===== src/rtl/decode_stage_pkg.sv =====
// Shared decode definitions: one-hot vector widths, bit positions and the
// RV64I major opcodes. The execute stage imports this same package.
package decode_stage_pkg;

    localparam int OP_WIDTH     = 11;
    localparam int ALU_WIDTH    = 10;
    localparam int BRANCH_WIDTH = 6;

    localparam int op_lui    = 0;
    localparam int op_auipc  = 1;
    localparam int op_jal    = 2;
    localparam int op_jalr   = 3;
    localparam int op_branch = 4;
    localparam int op_load   = 5;
    localparam int op_store  = 6;
    localparam int op_alui   = 7;
    localparam int op_aluiw  = 8;
    localparam int op_alur   = 9;
    localparam int op_alurw  = 10;

    localparam int alu_add  = 0;
    localparam int alu_sub  = 1;
    localparam int alu_sll  = 2;
    localparam int alu_slt  = 3;
    localparam int alu_sltu = 4;
    localparam int alu_xor  = 5;
    localparam int alu_srl  = 6;
    localparam int alu_sra  = 7;
    localparam int alu_or   = 8;
    localparam int alu_and  = 9;

    localparam int branch_eq  = 0;
    localparam int branch_ne  = 1;
    localparam int branch_lt  = 2;
    localparam int branch_ge  = 3;
    localparam int branch_ltu = 4;
    localparam int branch_geu = 5;

    localparam logic [6:0] OPC_LUI    = 7'b0110111;
    localparam logic [6:0] OPC_AUIPC  = 7'b0010111;
    localparam logic [6:0] OPC_JAL    = 7'b1101111;
    localparam logic [6:0] OPC_JALR   = 7'b1100111;
    localparam logic [6:0] OPC_BRANCH = 7'b1100011;
    localparam logic [6:0] OPC_LOAD   = 7'b0000011;
    localparam logic [6:0] OPC_STORE  = 7'b0100011;
    localparam logic [6:0] OPC_ALUI   = 7'b0010011;
    localparam logic [6:0] OPC_ALUIW  = 7'b0011011;
    localparam logic [6:0] OPC_ALUR   = 7'b0110011;
    localparam logic [6:0] OPC_ALURW  = 7'b0111011;

    // Which bit layout the immediate is gathered from
    typedef enum logic [2:0] {
        IMM_NONE,
        IMM_I,
        IMM_S,
        IMM_B,
        IMM_U,
        IMM_J
    } imm_fmt_e;

endpackage


===== src/rtl/decode_stage_decode_logic.sv =====
// Purely combinational instruction decoder: opcode class, ALU op, branch
// condition, sign-extended immediate, destination register and illegal flag.
module decode_logic
    import decode_stage_pkg::*;
#(
    parameter int XLEN = 64
) (
    input  logic [31:0]             inst,
    output logic [OP_WIDTH-1:0]     epcode,
    output logic [ALU_WIDTH-1:0]    alu_op,
    output logic [BRANCH_WIDTH-1:0] branch_op,
    output logic [XLEN-1:0]         imme,
    output logic [4:0]              rd,
    output logic                    illegal
);

    logic [6:0] opcode;
    logic [2:0] funct3;
    logic       opcode_bad;
    logic       branch_bad;
    imm_fmt_e   imm_fmt;

    assign opcode  = inst[6:0];
    assign funct3  = inst[14:12];
    assign rd      = inst[11:7];
    assign illegal = opcode_bad | branch_bad;

    // Classify the major opcode and pick the immediate layout it uses
    always_comb begin
        epcode     = '0;
        opcode_bad = 1'b0;
        imm_fmt    = IMM_NONE;
        case (opcode)
            OPC_LUI:    begin epcode[op_lui]    = 1'b1; imm_fmt = IMM_U; end
            OPC_AUIPC:  begin epcode[op_auipc]  = 1'b1; imm_fmt = IMM_U; end
            OPC_JAL:    begin epcode[op_jal]    = 1'b1; imm_fmt = IMM_J; end
            OPC_JALR:   begin epcode[op_jalr]   = 1'b1; imm_fmt = IMM_I; end
            OPC_BRANCH: begin epcode[op_branch] = 1'b1; imm_fmt = IMM_B; end
            OPC_LOAD:   begin epcode[op_load]   = 1'b1; imm_fmt = IMM_I; end
            OPC_STORE:  begin epcode[op_store]  = 1'b1; imm_fmt = IMM_S; end
            OPC_ALUI:   begin epcode[op_alui]   = 1'b1; imm_fmt = IMM_I; end
            OPC_ALUIW:  begin epcode[op_aluiw]  = 1'b1; imm_fmt = IMM_I; end
            OPC_ALUR:   begin epcode[op_alur]   = 1'b1; end
            OPC_ALURW:  begin epcode[op_alurw]  = 1'b1; end
            default:    opcode_bad = 1'b1;
        endcase
    end

    // ALU operation from funct3; inst[30] selects sub (register forms only) and sra
    always_comb begin
        alu_op = '0;
        if (epcode[op_alur] | epcode[op_alurw] | epcode[op_alui] | epcode[op_aluiw]) begin
            case (funct3)
                3'b000: begin
                    if ((epcode[op_alur] | epcode[op_alurw]) & inst[30]) alu_op[alu_sub] = 1'b1;
                    else                                                 alu_op[alu_add] = 1'b1;
                end
                3'b001: alu_op[alu_sll]  = 1'b1;
                3'b010: alu_op[alu_slt]  = 1'b1;
                3'b011: alu_op[alu_sltu] = 1'b1;
                3'b100: alu_op[alu_xor]  = 1'b1;
                3'b101: begin
                    if (inst[30]) alu_op[alu_sra] = 1'b1;
                    else          alu_op[alu_srl] = 1'b1;
                end
                3'b110: alu_op[alu_or]   = 1'b1;
                default: alu_op[alu_and] = 1'b1;
            endcase
        end
    end

    // Branch condition from funct3; the two unused encodings are illegal
    always_comb begin
        branch_op  = '0;
        branch_bad = 1'b0;
        if (epcode[op_branch]) begin
            case (funct3)
                3'b000:  branch_op[branch_eq]  = 1'b1;
                3'b001:  branch_op[branch_ne]  = 1'b1;
                3'b100:  branch_op[branch_lt]  = 1'b1;
                3'b101:  branch_op[branch_ge]  = 1'b1;
                3'b110:  branch_op[branch_ltu] = 1'b1;
                3'b111:  branch_op[branch_geu] = 1'b1;
                default: branch_bad = 1'b1;
            endcase
        end
    end

    // Gather and sign-extend the immediate from inst[31]
    always_comb begin
        imme = '0;
        case (imm_fmt)
            IMM_I: imme = {{(XLEN-12){inst[31]}}, inst[31:20]};
            IMM_S: imme = {{(XLEN-12){inst[31]}}, inst[31:25], inst[11:7]};
            IMM_B: imme = {{(XLEN-13){inst[31]}}, inst[31], inst[7], inst[30:25], inst[11:8], 1'b0};
            IMM_U: imme = {{(XLEN-32){inst[31]}}, inst[31:12], 12'b0};
            IMM_J: imme = {{(XLEN-21){inst[31]}}, inst[31], inst[19:12], inst[20], inst[30:21], 1'b0};
            default: imme = '0;
        endcase
    end

endmodule


===== src/rtl/decode_stage.sv =====
// Decode stage: decodes the fetched instruction, reads the register file and
// holds the result in a two-entry skid buffer driving the execute operand bus.
module decode_stage
    import decode_stage_pkg::*;
#(
    parameter int XLEN     = 64,
    parameter int PC_WIDTH = 64
) (
    input  logic                    clk_i,
    input  logic                    rst_i,
    input  logic                    flush_i,
    input  logic                    F_valid_i,
    output logic                    F_ready_o,
    input  logic [31:0]             F_inst_i,
    input  logic [PC_WIDTH-1:0]     F_PC_i,
    output logic [4:0]              rf_rs1_addr_o,
    output logic [4:0]              rf_rs2_addr_o,
    input  logic [XLEN-1:0]         rf_rs1_data_i,
    input  logic [XLEN-1:0]         rf_rs2_data_i,
    output logic                    DD_valid_o,
    input  logic                    DD_ready_i,
    output logic [XLEN-1:0]         DD_rs1_data_o,
    output logic [XLEN-1:0]         DD_rs2_data_o,
    output logic [OP_WIDTH-1:0]     DD_epcode_o,
    output logic [ALU_WIDTH-1:0]    DD_ALU_op_o,
    output logic [BRANCH_WIDTH-1:0] DD_branch_op_o,
    output logic [XLEN-1:0]         DD_imme_o,
    output logic [PC_WIDTH-1:0]     DD_PC_o,
    output logic [4:0]              DD_rd_o,
    output logic                    DD_illegal_o
);

    typedef struct packed {
        logic [XLEN-1:0]         rs1_data;
        logic [XLEN-1:0]         rs2_data;
        logic [OP_WIDTH-1:0]     epcode;
        logic [ALU_WIDTH-1:0]    alu_op;
        logic [BRANCH_WIDTH-1:0] branch_op;
        logic [XLEN-1:0]         imme;
        logic [PC_WIDTH-1:0]     pc;
        logic [4:0]              rd;
        logic                    illegal;
    } payload_t;

    logic [OP_WIDTH-1:0]     dec_epcode;
    logic [ALU_WIDTH-1:0]    dec_alu_op;
    logic [BRANCH_WIDTH-1:0] dec_branch_op;
    logic [XLEN-1:0]         dec_imme;
    logic [4:0]              dec_rd;
    logic                    dec_illegal;

    payload_t in_payload;
    payload_t main_q;
    payload_t skid_q;
    logic     main_valid;
    logic     skid_valid;
    logic     ready_q;
    logic     main_valid_d;
    logic     skid_valid_d;
    logic     load_main_in;
    logic     load_main_skid;
    logic     load_skid;
    logic     accept;

    decode_logic #(.XLEN(XLEN)) u_decode_logic (
        .inst      (F_inst_i),
        .epcode    (dec_epcode),
        .alu_op    (dec_alu_op),
        .branch_op (dec_branch_op),
        .imme      (dec_imme),
        .rd        (dec_rd),
        .illegal   (dec_illegal)
    );

    assign rf_rs1_addr_o = F_inst_i[19:15];
    assign rf_rs2_addr_o = F_inst_i[24:20];
    assign accept        = F_valid_i & ready_q;

    // Bundle the decoded fields with the register reads and PC for capture
    always_comb begin
        in_payload           = '0;
        in_payload.rs1_data  = rf_rs1_data_i;
        in_payload.rs2_data  = rf_rs2_data_i;
        in_payload.epcode    = dec_epcode;
        in_payload.alu_op    = dec_alu_op;
        in_payload.branch_op = dec_branch_op;
        in_payload.imme      = dec_imme;
        in_payload.pc        = F_PC_i;
        in_payload.rd        = dec_rd;
        in_payload.illegal   = dec_illegal;
    end

    // Skid buffer steering: flush drops everything, a free or draining main slot
    // takes the skid entry first (if any) else the new instruction, and a stalled
    // main slot pushes a new instruction into skid
    always_comb begin
        main_valid_d   = main_valid;
        skid_valid_d   = skid_valid;
        load_main_in   = 1'b0;
        load_main_skid = 1'b0;
        load_skid      = 1'b0;
        if (flush_i) begin
            main_valid_d = 1'b0;
            skid_valid_d = 1'b0;
        end else if (!main_valid || DD_ready_i) begin
            if (skid_valid) begin
                load_main_skid = 1'b1;
                main_valid_d   = 1'b1;
                skid_valid_d   = 1'b0;
            end else if (accept) begin
                load_main_in = 1'b1;
                main_valid_d = 1'b1;
            end else begin
                main_valid_d = 1'b0;
            end
        end else if (accept) begin
            load_skid    = 1'b1;
            skid_valid_d = 1'b1;
        end
    end

    // Entry state and payload registers; payload only moves on a load so the
    // bus stays stable while execute stalls
    always_ff @(posedge clk_i) begin
        if (rst_i) begin
            main_valid <= 1'b0;
            skid_valid <= 1'b0;
            ready_q    <= 1'b1;
            main_q     <= '0;
            skid_q     <= '0;
        end else begin
            main_valid <= main_valid_d;
            skid_valid <= skid_valid_d;
            ready_q    <= ~skid_valid_d;
            if (load_main_in)        main_q <= in_payload;
            else if (load_main_skid) main_q <= skid_q;
            if (load_skid)           skid_q <= in_payload;
        end
    end

    assign F_ready_o      = ready_q;
    assign DD_valid_o     = main_valid;
    assign DD_rs1_data_o  = main_q.rs1_data;
    assign DD_rs2_data_o  = main_q.rs2_data;
    assign DD_epcode_o    = main_q.epcode;
    assign DD_ALU_op_o    = main_q.alu_op;
    assign DD_branch_op_o = main_q.branch_op;
    assign DD_imme_o      = main_q.imme;
    assign DD_PC_o        = main_q.pc;
    assign DD_rd_o        = main_q.rd;
    assign DD_illegal_o   = main_q.illegal;

endmodule


===== config.mk =====
export PLATFORM = ihp-sg13g2
export DESIGN_NAME = decode_stage
export DESIGN_NICKNAME = d
export VERILOG_FILES = /design/src/rtl/decode_stage_pkg.sv /design/src/rtl/decode_stage_decode_logic.sv /design/src/rtl/decode_stage.sv
export SDC_FILE = /design/constraint.sdc
export NUM_CORES = 1
export LEC_CHECK = 0
export ABC_CLOCK_PERIOD_IN_PS = 1900
export CAP_MARGIN = 20
export CORE_UTILIZATION = 45
export CTS_CLUSTER_SIZE = 4
export DETAILED_ROUTE_END_ITERATION = 10
export DONT_BUFFER_PORTS = 1
export SLEW_MARGIN = 15
export SYNTH_ARGS = -nofsm -noshare
export SYNTH_HDL_FRONTEND = slang
export SYNTH_HIERARCHICAL = 1
export SYNTH_SLANG_ARGS = --single-unit

===== constraint.sdc =====
create_clock -name clk_i -period 1.9 [get_ports clk_i]
set_input_delay 0.19 -clock clk_i [delete_from_list [all_inputs] [get_ports clk_i]]
set_output_delay 0.19 -clock clk_i [all_outputs]
set_load 0.005 [all_outputs]

==> key figures, run 1 <==
Outcome
  • Status: complete, but fails checks
  • Violations in the final reports: negative hold slack, max-fanout violations

STA
  • Finish-stage setup viols: 0
  • Rel. slew slack: 67.1%
  • Crit share post-route: 82.3%
  • Final Hold Viols: 3
  • Peak Freq: 639 MHz
  • Worst-case clock skew: ~23 ps
  • Fin crit period: 1560 ps
  • Max-fanout violation count: 4
  • Max-slew violations: 0
  • WHS: -21.0 ps
  • Post-route setup TNS: 0 ps
  • Unrepaired setup endpoints after global routing: false
  • Worst Tran Pin Value: 825 ps

Clocking
  • H-tree Lvls: 5
  • Clock insertion delay at the later pin of the skew report: 410 ps
  • Postcts setup bufs: 0
  • TritonCTS clock tree: built
  • Sink Count: between 500 and 600
  • Root buffer cell: buf_16
  • Clk buf depth: 4
  • Clock slew at reported path FFs: 20 ps
  • CTS Buf Count: 195

Worst setup path
  • Worst reg2reg endpoint: DD_PC_o[1]$_SDFFE_PP0P_
  • Crit-path max cell delay: about 290 ps
  • Crit path DAT: 1790 ps
  • CP max stage cell: dfrbpq_1
  • Crit-path most repeated cell: buf_1
  • CP endpoint kind: flop
  • R2r startpoint: skid_valid$_SDFF_PP0_
  • Flop-to-flop setup slack: 340 ps
  • Critical-path cell list: buf_4 > buf_1 > buf_1 > buf_1 > or2_1 > o21ai_1 > a221oi_1
  • Kind of critical path: flop to flop
  • Worst EP required: approximately 2100 ps
  • Critical Path Fanout Max: 8
  • Reg2Reg Depth: 7
  • CP startpoint kind: flop

Route
  • Routed Antenna Nets: 0
  • Via density per instance: 5.80
  • Drt drc: 0
  • Vias: 25.6k
  • Drt total wl: 133000 um
  • Routed wl Metal3: 57300 um
  • First drt pass iteration count: 5
  • Highest Signal Layer: Metal5
  • Drt wl/cell: 30.1 um
  • Initial DRC count: 1963
  • DRT Metal2 WL: just over 70000 um
  • Detail Route Metal4 WL: 4000 um

Place
  • Dpl hpwl: between 90000 and 100000 um
  • Port buffer count: 0
  • Routability cong.: 0.527
  • DP Area: 0.0610 mm^2

Finish
  • Area added between synthesis and finish: 26.9%
  • Fillers: 6562
  • Multi-input gate area: around 0.024 mm^2
  • Final net count: 4620
  • Post-route design area: ~0.074 mm^2
  • Register area: around 0.028 mm^2
  • N_diodes: 0
  • Share of cells above drive strength 1: under 10%

Global route
  • Global-route wire length before repair: a little under 200000 um
  • Largest net degree at the start of global routing: 868
  • Vias in the first global route: roughly 26k
  • Overflow after GRT: 0
  • Total track usage: between 10% and 20%
  • Initial antenna violation count: 1

Synthesis
  • Cell variety after synth: 36
  • YS warnings: 4
  • #FFs+latches synth: approximately 580
  • Cell Area, Synth: 0.0586 mm^2
  • Cells after synthesis: 3386
  • Syn Area/Cell: 17.3 um^2
  • Seq/Total Area, Yosys: between 40% and 50%

Die
  • Die height: 396 um
  • Die footprint: 0.157 mm^2
  • Die Width: slightly below 400 um
  • Core Footprint: 0.129 mm^2
  • I/O pins: 530
  • # rows: 95
  • TAP cells: 0
  • Initial Util: 45.3%

Hold path
  • Hold endpoint: DD_imme_o[22]$_SDFFE_PP0P_
  • Worst Hold Depth: 1
  • Hold path start: rst_i
  • Worst min-delay path class: primary input to flop

Flow run
  • Maxcap violations: 0

Power
  • Power per cell area: 548 mW/mm^2
  • Leakage: just over 4000 nW
  • Max rail drop VDD: 19000 uV
  • Tot Pwr: 40.7 mW
worst max-delay path: cells and delay by family (launching register included):
family | cells | cell delay [ps]
buffers and inverters | 4 | 750
flip-flops | 1 | 290
AO/OA/AOI/OAI | 2 | 260
AND/OR/NAND/NOR | 1 | 90
cells in the mapped netlist:
cell / count / area share, %
nor2b_1: 582 / 9.0
dfrbpq_1: 581 / 49
inv_1: 302 / 2.8
o21ai_1: 297 / 4.6
nand2b_1: 294 / 4.6
or2_1: 291 / 4.5
a221oi_1: 290 / 7.2
mux2_1: 290 / 9.0
buf_1: 121 / 1.5
buf_2: 90 / 1.4
buf_4: 72 / 1.8
buf_8: 54 / 2.2
a21o_1: 20 / 0.43
and2_1: 15 / 0.23
buf_16: 13 / 1.0
nand2_1: 13 / 0.16
nor2_1: 13 / 0.16
nor3_1: 11 / 0.17
nor4_1: 6 / 0.11
a21oi_1: 5 / 0.077
nand3_1: 4 / 0.062
nor2_2: 3 / 0.056
a21oi_2: 2 / 0.050
a22oi_1: 2 / 0.037
and3_1: 2 / 0.043
nand4_1: 2 / 0.037
or3_1: 2 / 0.043
and4_1: 1 / 0.025
mux2_2: 1 / 0.034
nand2_2: 1 / 0.019
nand2b_2: 1 / 0.025
nand3b_1: 1 / 0.022
nor3_2: 1 / 0.028
nor4_2: 1 / 0.037
tiehi: 1 / 0.012
xnor2_1: 1 / 0.025
registers in the layout (all words and copies together), names as in the netlist:
signal and count:
DD_ALU_op_o 10, DD_PC_o 64, DD_branch_op_o 6, DD_epcode_o 11
DD_illegal_o 1, DD_imme_o 64, DD_rd_o 5, DD_rs1_data_o 64
DD_rs2_data_o 64, DD_valid_o 1, F_ready_o 1, skid_q 289
skid_valid 1
power by group:
| group | internal [mW] | switching [mW] |
|---|---|---|
| clock | 15.9 | 5.61 |
| sequential | 17.1 | 0.262 |
| combinational | 0.840 | 0.942 |
| total | 33.9 | 6.81 |
per-stage QoR:
stage                     hold WS [ps]  setup WS (ps)  utilization [%]  instances
after detailed placement           315            244             47.1       3960
after global placement             311            275             47.1       3960
after global routing             0.141           43.7             57.4       4405
after CTS                       0.0570            288             57.0       4374
after floorplan                    286            256                -       3966
final                            -21.0            335             57.4       4405
cell usage in the layout (no fill, tap or decap), types with 2 or more instances in the layout:
cell and count:
buf_2 22, a21o_1 20, and3_1 2, nand2b_1 294, buf_1 301, a221oi_1 290, nand2_1 13, nand4_1 2
a22oi_1 2, or2_1 291, or3_1 2, o21ai_1 297, buf_4 8, nor2_2 3, buf_8 14, nor2_1 13
a21oi_2 2, buf_16 210, nor3_1 11, inv_1 303, and2_1 15, dlygate4sd3_1 232, a21oi_1 5, mux2_1 290
nor4_1 6, nor2b_1 582, dfrbpq_1 581, nand3_1 4, tiehi 581
cell families (layout without fill, tap and decap cells):
kind of cell | after synthesis | in the layout | synth area share (%)
flops | 581 | 581 | 48.6
compound gates | 616 | 616 | 12.4
simple gates | 1244 | 1244 | 19.3
xor+xnor | 1 | 1 | 0.0248
mux | 291 | 291 | 9.02
other cells | 1 | 581 | 0.0124
buf+inv | 652 | 1091 | 10.7
worst max path at each step:
stage / to / cells after the start / startpoint / slack (ps)
6_report: DD_PC_o[1]$_SDFFE_PP0P_ / 7 / skid_valid$_SDFF_PP0_ / 340
5_1_grt: DD_rs2_data_o[30]$_SDFFE_PP0P_ / 2 / rst_i / 40
4_1_cts: skid_q[89]$_SDFFE_PP0P_ / 7 / F_ready_o$_SDFF_PP1_ / 290
3_5_place_dp: DD_ALU_op_o[1]$_SDFFE_PP0P_ / 8 / F_inst_i[0] / 240
3_3_place_gp: DD_ALU_op_o[0]$_SDFFE_PP0P_ / 8 / F_inst_i[0] / 270
2_1_floorplan: DD_imme_o[63]$_SDFFE_PP0P_ / 9 / F_inst_i[4] / 260
cell type report:
class	count	share of cell area, %
flip-flops and latches	581	38.3
multi-input cells	2152	32.1
clock buffers	209	12.8
repair buffers	578	8.96
tie cells	581	5.67
inverters	302	2.21
clock inverters	2	0.0171
repair_timing:
item | CTS | global route
endpoints found under the hold margin | 324 | 66
endpoints found under the setup margin | 0 | 89
resized for setup | 0 | 1
hold buffers | 203 | 29
per-layer routing:
| metal | vias up | GRT usage (%) |
|---|---|---|
| Metal1 | 13200 | - |
| Metal2 | 11800 | 26.7 |
| Metal3 | 581 | 16.4 |
| Metal4 | 3 | 0.118 |
| Metal5 | - | 0 |
No activity file was read; power rests on OpenSTA's default activity.
==> run 2, diff against run 1 <==
--- a/config.mk
+++ b/config.mk
@@ -5,7 +5,7 @@
 export SDC_FILE = /design/constraint.sdc
 export NUM_CORES = 1
 export LEC_CHECK = 0
-export ABC_CLOCK_PERIOD_IN_PS = 1900
+export ABC_CLOCK_PERIOD_IN_PS = 1600
 export CAP_MARGIN = 20
 export CORE_UTILIZATION = 45
 export CTS_CLUSTER_SIZE = 4
==> constraint.sdc (replaced) <==
create_clock -name clk_i -period 1.6 [get_ports clk_i]
set_input_delay 0.16 -clock clk_i [delete_from_list [all_inputs] [get_ports clk_i]]
set_output_delay 0.16 -clock clk_i [all_outputs]
set_load 0.005 [all_outputs]
==> run 2 against run 1 <==
  * The flow finishes with violations (max-fanout violations)
  * Global-route usage about the same
  * Register-to-register slack worse by 180 ps
  * First-iteration DRC count decreased by 20%
  * Worst hold slack better by 56 ps
  * Combinational power increased by 22%
  * Maximum frequency up 8.6%
  * Clock skew increased by 2.2 ps
  * Power is 19% higher
  * Sequential power is 18% higher
  * Non-clock buffer count up 6
  * Sequential share of layout area decreased by 0.11 points
  * Critical path type unchanged
  * Highest routed layer unchanged
==> key figures, run 2 (synthesis results as in run 1) <==
Global route
  • Overflow after GRT: 0 (unchanged)
  • Global-route wire length before repair: 195000 um (+0.57%)
  • Initial antenna violation count: 2 (+1)
  • Total track usage: 10.6% (+0.040 points)
  • Vias in the first global route: 26.0k (+0.12%)
  • Largest net degree at the start of global routing: 867 (-0.12%)

Worst setup path
  • Critical-path cell list: nand2_2 > buf_8 > buf_2 > buf_2 > buf_1 > o21ai_1 > a221oi_1
  • CP endpoint kind: flop
  • Crit path buffers/inverters: 4 (unchanged)
  • Crit-path most repeated cell: buf_2
  • CP startpoint kind: flop
  • Crit-path max cell delay: 240 ps (-50 ps)
  • Crit path max-delay family: buffers and inverters
  • Crit path DAT: 1660 ps (-130 ps)
  • Worst EP required: 1820 ps (-310 ps)
  • CP max stage cell: dfrbpq_1
  • Critical Path Fanout Max: 8 (unchanged)
  • Kind of critical path: flop to flop

Clocking
  • TritonCTS clock tree: built
  • H-tree Lvls: 5 (unchanged)
  • Clk buf depth: 4 (unchanged)
  • Clock insertion delay at the later pin of the skew report: 410 ps (about the same)
  • Clock slew at reported path FFs: 20 ps (about the same)
  • CTS Buf Count: 195 (unchanged)
  • Sink Count: 581 (unchanged)
  • Root buffer cell: buf_16

STA
  • Worst-case clock skew: 25.1 ps (+2.23 ps)
  • Final Hold Viols: 0 (-3)
  • Peak Freq: 694 MHz (+8.6%)
  • Max-slew violations: 0 (unchanged)
  • Crit share post-route: 90.1% (+7.7 points)
  • Rel. slew slack: 72.6% (+5.5 points)
  • Worst Tran Pin Value: 686 ps (-139 ps)
  • Finish-stage setup viols: 0 (unchanged)
  • Max-fanout violation count: 5 (+1)
  • Fin crit period: 1440 ps (-124 ps)
  • Unrepaired setup endpoints after global routing: false
  • Worst Slack Setup Final: 159 ps (-176 ps)

Finish
  • Share of cells above drive strength 1: 6.96% (+0.94 points)
  • Commonest non-fill, non-tap cell in the layout: nor2b_1
  • Multi-input gate area: 0.0239 mm^2 (about the same)
  • Post-route design area: 0.0746 mm^2 (+0.29%)
  • Register area: 0.0285 mm^2 (unchanged)
  • Fillers: 6591 (+0.44%)
  • Area added between synthesis and finish: 27.3%
  • Max FFs per register: 289 (unchanged)
  • Biggest register: skid_q
  • Final net count: 4626 (+0.13%)
  • Commonest cells after routing, fill and taps aside: 582 x nor2b_1, 581 x dfrbpq_1, 581 x tiehi

Die
  • Die footprint: 0.157 mm^2 (unchanged)
  • Die height: 396 um (unchanged)
  • # rows: 95 (unchanged)
  • I/O pins: 530 (unchanged)
  • Core Footprint: 0.129 mm^2 (unchanged)
  • TAP cells: 0 (unchanged)
  • Initial Util: 45.3% (unchanged)
  • Die Width: 396 um (unchanged)

Power
  • Sequential Power Share: 42.7% (about the same)
  • Logic gate share of total power: 4.5% (about the same)
  • Max rail drop VDD: 22500 uV (+19%)
  • Sw power: 8.06 mW (+18%)
  • Leakage: 4020 nW (-0.38%)
  • Clk pwr share: 52.8% (about the same)
  • Internal power: 40.3 mW (+19%)
  • Switching part of the total: 16.7% (-0.044 points)
  • Power per cell area: 648 mW/mm^2 (+18%)

Place
  • Routability cong.: 0.527 (+0.17%)
  • Setup WS pre-CTS: 39.8 ps (-205 ps)
  • Port buffer count: 0 (unchanged)
  • DP Area: 0.0613 mm^2 (+0.47%)
  • Dpl hpwl: 93600 um (+1.1%)

Route
  • Drt wl/cell: 30.0 um (-0.40%)
  • Routed Antenna Nets: 0 (unchanged)
  • Initial DRC count: 1563 (-20%)
  • Via density per instance: 5.79 (-0.26%)
  • Vias: 25.6k (+0.17%)
  • Detail Route Metal4 WL: 4060 um (+1.7%)
  • Drt total wl: 133000 um (about the same)
  • DRT Metal2 WL: 69700 um (-2.2%)
  • Routed wl Metal3: 58900 um (+2.8%)
  • First drt pass iteration count: 5 (unchanged)
  • Drt drc: 0 (unchanged)

Outcome
  • Violations in the final reports: max-fanout violations
  • Status: complete, but fails checks

Flow run
  • Maxcap violations: 0 (unchanged)

Hold path
  • Worst min-delay path class: primary input to flop
run 2: changes by cell type in the layout (fill, tap and decap cells not counted), sizes merged:
cell	delta
dlygate4sd3	-13
antennanp	+13
buf	+19
run 2: routing by layer:
metal   part of all wire (%)  vias up  GRT usage, %
Metal5                0.0075        -             0
Metal1                     -    13200             -
Metal3                    44      541          17.1
Metal4                   3.1        4         0.268
Metal2                    53    11800          25.9
run 2: timing repair:
action,CTS,global route
endpoints found under the setup margin,0,290
hold buffers,215,4
setup buffers,0,0
hold endpoints to repair,394,6
gates resized for setup,0,2
run 2: final cells by class:
cell class	count	share of cell area (%)
clock inverters	2	0.0170
clock buffers	209	12.7
multi-input cells	2152	32.0
flip-flops and latches	581	38.2
tie cells	581	5.66
inverters	302	2.20
diodes	13	0.0949
repair buffers	584	9.12
run 2: path summary, 6_finish.rpt:
path                                                      from                        endpoint  slack (ps)  cells after the start
worst max register to register            F_ready_o$_SDFF_PP1_      DD_imme_o[39]$_SDFFE_PP0P_         160                      7
worst max-delay path                      F_ready_o$_SDFF_PP1_      DD_imme_o[39]$_SDFFE_PP0P_         160                      7
worst min register to register  DD_rs1_data_o[34]$_SDFFE_PP0P_  DD_rs1_data_o[34]$_SDFFE_PP0P_         310                      2
worst min-delay path                              F_inst_i[12]        skid_q[136]$_SDFFE_PP0P_          30                      3
run 2: worst register-to-register path: cells and delay by family, from the launching register on:
kind            cells  stage delay, ps
simple gates        1              90
compound gates      2             350
flops               1             240
buf+inv             4             580
run 2: power groups by stage:
| stage | Sequential, mW | Combinational [mW] | Clock, mW |
|---|---|---|---|
| final | 20.6 | 2.17 | 25.5 |
| after global routing | 20.7 | 2.41 | 26.3 |
| after CTS | 20.7 | 1.96 | 25.6 |
| after detailed placement | 20.8 | 1.55 | 0 |
| after global placement | 20.8 | 1.54 | 0 |
| after floorplan | 20.6 | 1.54 | 0 |
run 2: per-stage QoR:
stage	instances	setup TNS [ps]	total power [mW]	utilization (%)	hold WS [ps]
3_5_place_dp	3977	0	22.3	47.3	304
2_1_floorplan	3966	0	22.1	-	284
4_1_cts	4403	0	48.3	57.4	0.177
5_1_grt	4424	0	49.5	57.6	1.78
3_3_place_gp	3976	-1.45	22.3	47.3	304
6_report	4424	0	48.3	57.6	35.0
==> run 3, diff against run 2 <==
--- a/config.mk
+++ b/config.mk
@@ -5,8 +5,9 @@
 export SDC_FILE = /design/constraint.sdc
 export NUM_CORES = 1
 export LEC_CHECK = 0
-export ABC_CLOCK_PERIOD_IN_PS = 1600
+export ABC_CLOCK_PERIOD_IN_PS = 1220
 export CAP_MARGIN = 20
+export CORE_ASPECT_RATIO = 1.5
 export CORE_UTILIZATION = 45
 export CTS_CLUSTER_SIZE = 4
 export DETAILED_ROUTE_END_ITERATION = 10
==> constraint.sdc (replaced) <==
create_clock -name clk_i -period 1.22 [get_ports clk_i]
set_input_delay 0.122 -clock clk_i [delete_from_list [all_inputs] [get_ports clk_i]]
set_output_delay 0.122 -clock clk_i [all_outputs]
set_load 0.005 [all_outputs]
==> run 3 against run 2 <==
  * The run ends with negative hold slack, max-fanout violations, negative setup slack unresolved
  * Sequential share of layout area down 2.0 points
  * Routed wire length up 0.10%
  * Worst hold slack worse by 220 ps
  * Clock skew down 19 ps
  * Worst setup slack worse by 170 ps
  * First-iteration DRC count up 14%
==> key figures, run 3 (synthesis results as in run 1) <==
Place
  • Placed cell count: 4080 (+2.6%)
  • Setup WS pre-CTS: -372 ps (-412 ps)
  • Port buffer count: 0 (unchanged)
  • Dpl hpwl: 93800 um (+0.13%)
  • Routability cong.: 0.523 (-0.80%)

STA
  • Max-fanout violation count: 2 (-3)
  • Worst Tran Pin Value: 882 ps (+196 ps)
  • Worst-case clock skew: 6.12 ps (-19.0 ps)
  • Fin crit period: 1240 ps
  • Max-slew violations: 0 (unchanged)
  • Crit share post-route: 101%
  • Finish-stage setup viols: 8 (+8)
  • WHS: -184 ps (-219 ps)
  • Peak Freq: 809 MHz
  • Rel. slew slack: 64.8% (-7.8 points)
  • Final Hold Viols: 36 (+36)
  • Worst Slack Setup Final: -15.6 ps (-174 ps)
  • Unrepaired setup endpoints after global routing: true

Finish
  • Multi-input gate area: 0.0239 mm^2 (+0.14%)
  • Non-filler instance count after layout: 4558 (+3.0%)
  • Final net count: 4765 (+3.0%)
  • Max FFs per register: 289 (unchanged)
  • Share of cells above drive strength 1: 11.3% (+4.3 points)
  • Commonest non-fill, non-tap cell in the layout: tiehi
  • Commonest cells after routing, fill and taps aside: 581 x tiehi, 578 x dfrbpq_1, 574 x nor2b_1
  • Biggest register: skid_q
  • Area added between synthesis and finish: 34.2%
  • Fillers: 6233 (-5.4%)
  • Register area: 0.0285 mm^2 (about the same)
  • Util after Layout: 60.9% (+3.3 points)

Die
  • Die height: 477 um (+20%)
  • TAP cells: 0 (unchanged)
  • Die Width: 330 um (-17%)
  • I/O pins: 530 (unchanged)
  • Die footprint: 0.157 mm^2 (+0.33%)
  • # rows: 116 (+22%)
  • Initial Util: 45.4% (+0.15 points)
  • Core Footprint: 0.129 mm^2 (-0.33%)

Clocking
  • Clock insertion delay at the later pin of the skew report: 410 ps (about the same)
  • TritonCTS clock tree: built
  • H-tree Lvls: 5 (unchanged)
  • Root buffer cell: buf_16
  • CTS Buf Count: 195 (unchanged)
  • Sink Count: 581 (unchanged)
  • Clk buf depth: 4 (unchanged)
  • Clock slew at reported path FFs: 20 ps (about the same)

Worst setup path
  • CP endpoint kind: flop
  • Crit-path max cell delay: 420 ps (+180 ps)
  • Kind of critical path: primary input to flop
  • CP startpoint kind: primary input
  • Crit path DAT: 1500 ps (-160 ps)
  • Critical-path cell list: buf_16 > dlygate4sd1_1 > buf_1 > buf_1 > a221oi_1
  • Crit-path most repeated cell: buf_1
  • Worst EP required: 1480 ps (-340 ps)
  • CP max stage cell: buf_16
  • Critical Path Fanout Max: 579 (+571)

Power
  • Max rail drop VDD: 16500 uV (-27%)
  • Power per cell area: 809 mW/mm^2 (+25%)
  • Leakage: 3860 nW (-3.9%)

Global route
  • Metal2 Resource Use GR: 26.8% (+0.95 points)
  • Total track usage: 10.7% (+0.093 points)
  • Vias in the first global route: 26.3k (+1.3%)
  • Global-route wire length before repair: 197000 um (+1.1%)
  • Grt Metal3 use: 16.6% (-0.49 points)
  • Largest net degree at the start of global routing: 848 (-2.2%)
  • Overflow after GRT: 0 (unchanged)
  • Metal4 usage: 0.238% (-0.030 points)
  • Global route hottest layer: Metal2
  • Initial antenna violation count: 1 (-1)

Route
  • Drt wl/cell: 29.1 um (-2.8%)
  • First drt pass iteration count: 5 (unchanged)
  • Via density per instance: 5.70 (-1.5%)
  • Routed Antenna Nets: 0 (unchanged)
  • Initial DRC count: 1776 (+14%)
  • Drt drc: 0 (unchanged)
  • Drt total wl: 133000 um (+0.10%)
  • Vias: 26.0k (+1.5%)

Outcome
  • Status: complete, but fails checks
  • Violations in the final reports: negative hold slack, max-fanout violations, negative setup slack

Flow run
  • Maxcap violations: 0 (unchanged)

Hold path
  • Worst min-delay path class: primary input to flop
## run 3: changes by cell type in the layout (fill, tap and decap cells not counted), moves of 3 or more
cell,before,now
nor2b_1,582,574
buf_1,279,202
buf_4,9,59
buf_8,18,85
antennanp,13,8
dlygate4sd3_1,219,242
dfrbpq_1,581,578
buf_2,56,97
buf_16,212,246
nor2b_2,0,8
dfrbpq_2,0,3
## run 3: worst paths after layout
kind / startpoint / to / slack (ps) / cells past startpoint
worst max-delay path: rst_i / DD_PC_o[60]$_SDFFE_PP0P_ / -20 / 5
worst min-delay path: rst_i / DD_imme_o[32]$_SDFFE_PP0P_ / -180 / 1
worst max register to register: DD_valid_o$_SDFFE_PP0P_ / DD_imme_o[11]$_SDFFE_PP0P_ / 0 / 7
worst min register to register: DD_rs1_data_o[46]$_SDFFE_PP0P_ / DD_rs1_data_o[46]$_SDFFE_PP0P_ / 320 / 2
## run 3: repair_timing
action                                  CTS  global route
gates resized for setup                  26           120
setup buffers                             2            12
endpoints found under the setup margin  138           460
pin swaps                                 5           107
hold buffers                            224            20
endpoints found under the hold margin   453            32
## run 3: report_power, final
group	switching [mW]	internal (mW)	total [mW]
Clock	8.56	24.8	33.4
Sequential	0.411	26.7	27.1
Combinational	1.55	1.61	3.16
## run 3: final cells by class
class,count,area share (%)
sequential,581,36.2
clock buffer,209,12.1
tie,581,5.36
inverter,302,2.09
timing repair buffer,723,13.8
antenna,8,0.0554
clock inverter,2,0.0162
multi-input combinational,2152,30.4
## run 3: critical path: cells and delay by family
| family | cells | cell delay (ps) |
|---|---|---|
| compound gates | 1 | 90 |
| buf+inv | 4 | 1070 |
## run 3: metrics by stage
stage | power [mW] | TNS (ps) | cell area (um^2)
after CTS | 63.4 | -340 | 77000
final | 63.6 | -40.0 | 78600
after detailed placement | 29.5 | -28160 | 63700
after global routing | 65.1 | -55720 | 78600
after global placement | 29.5 | -14030 | 63600
after floorplan | 29.0 | -3020 | 62800
## run 3: routing by layer
metal | part of all wire (%) | wire length [um]
Metal2 | 54 | 71600
Metal3 | 43 | 57100
Metal4 | 3.0 | 4010
Metal5 | 0.066 | 88
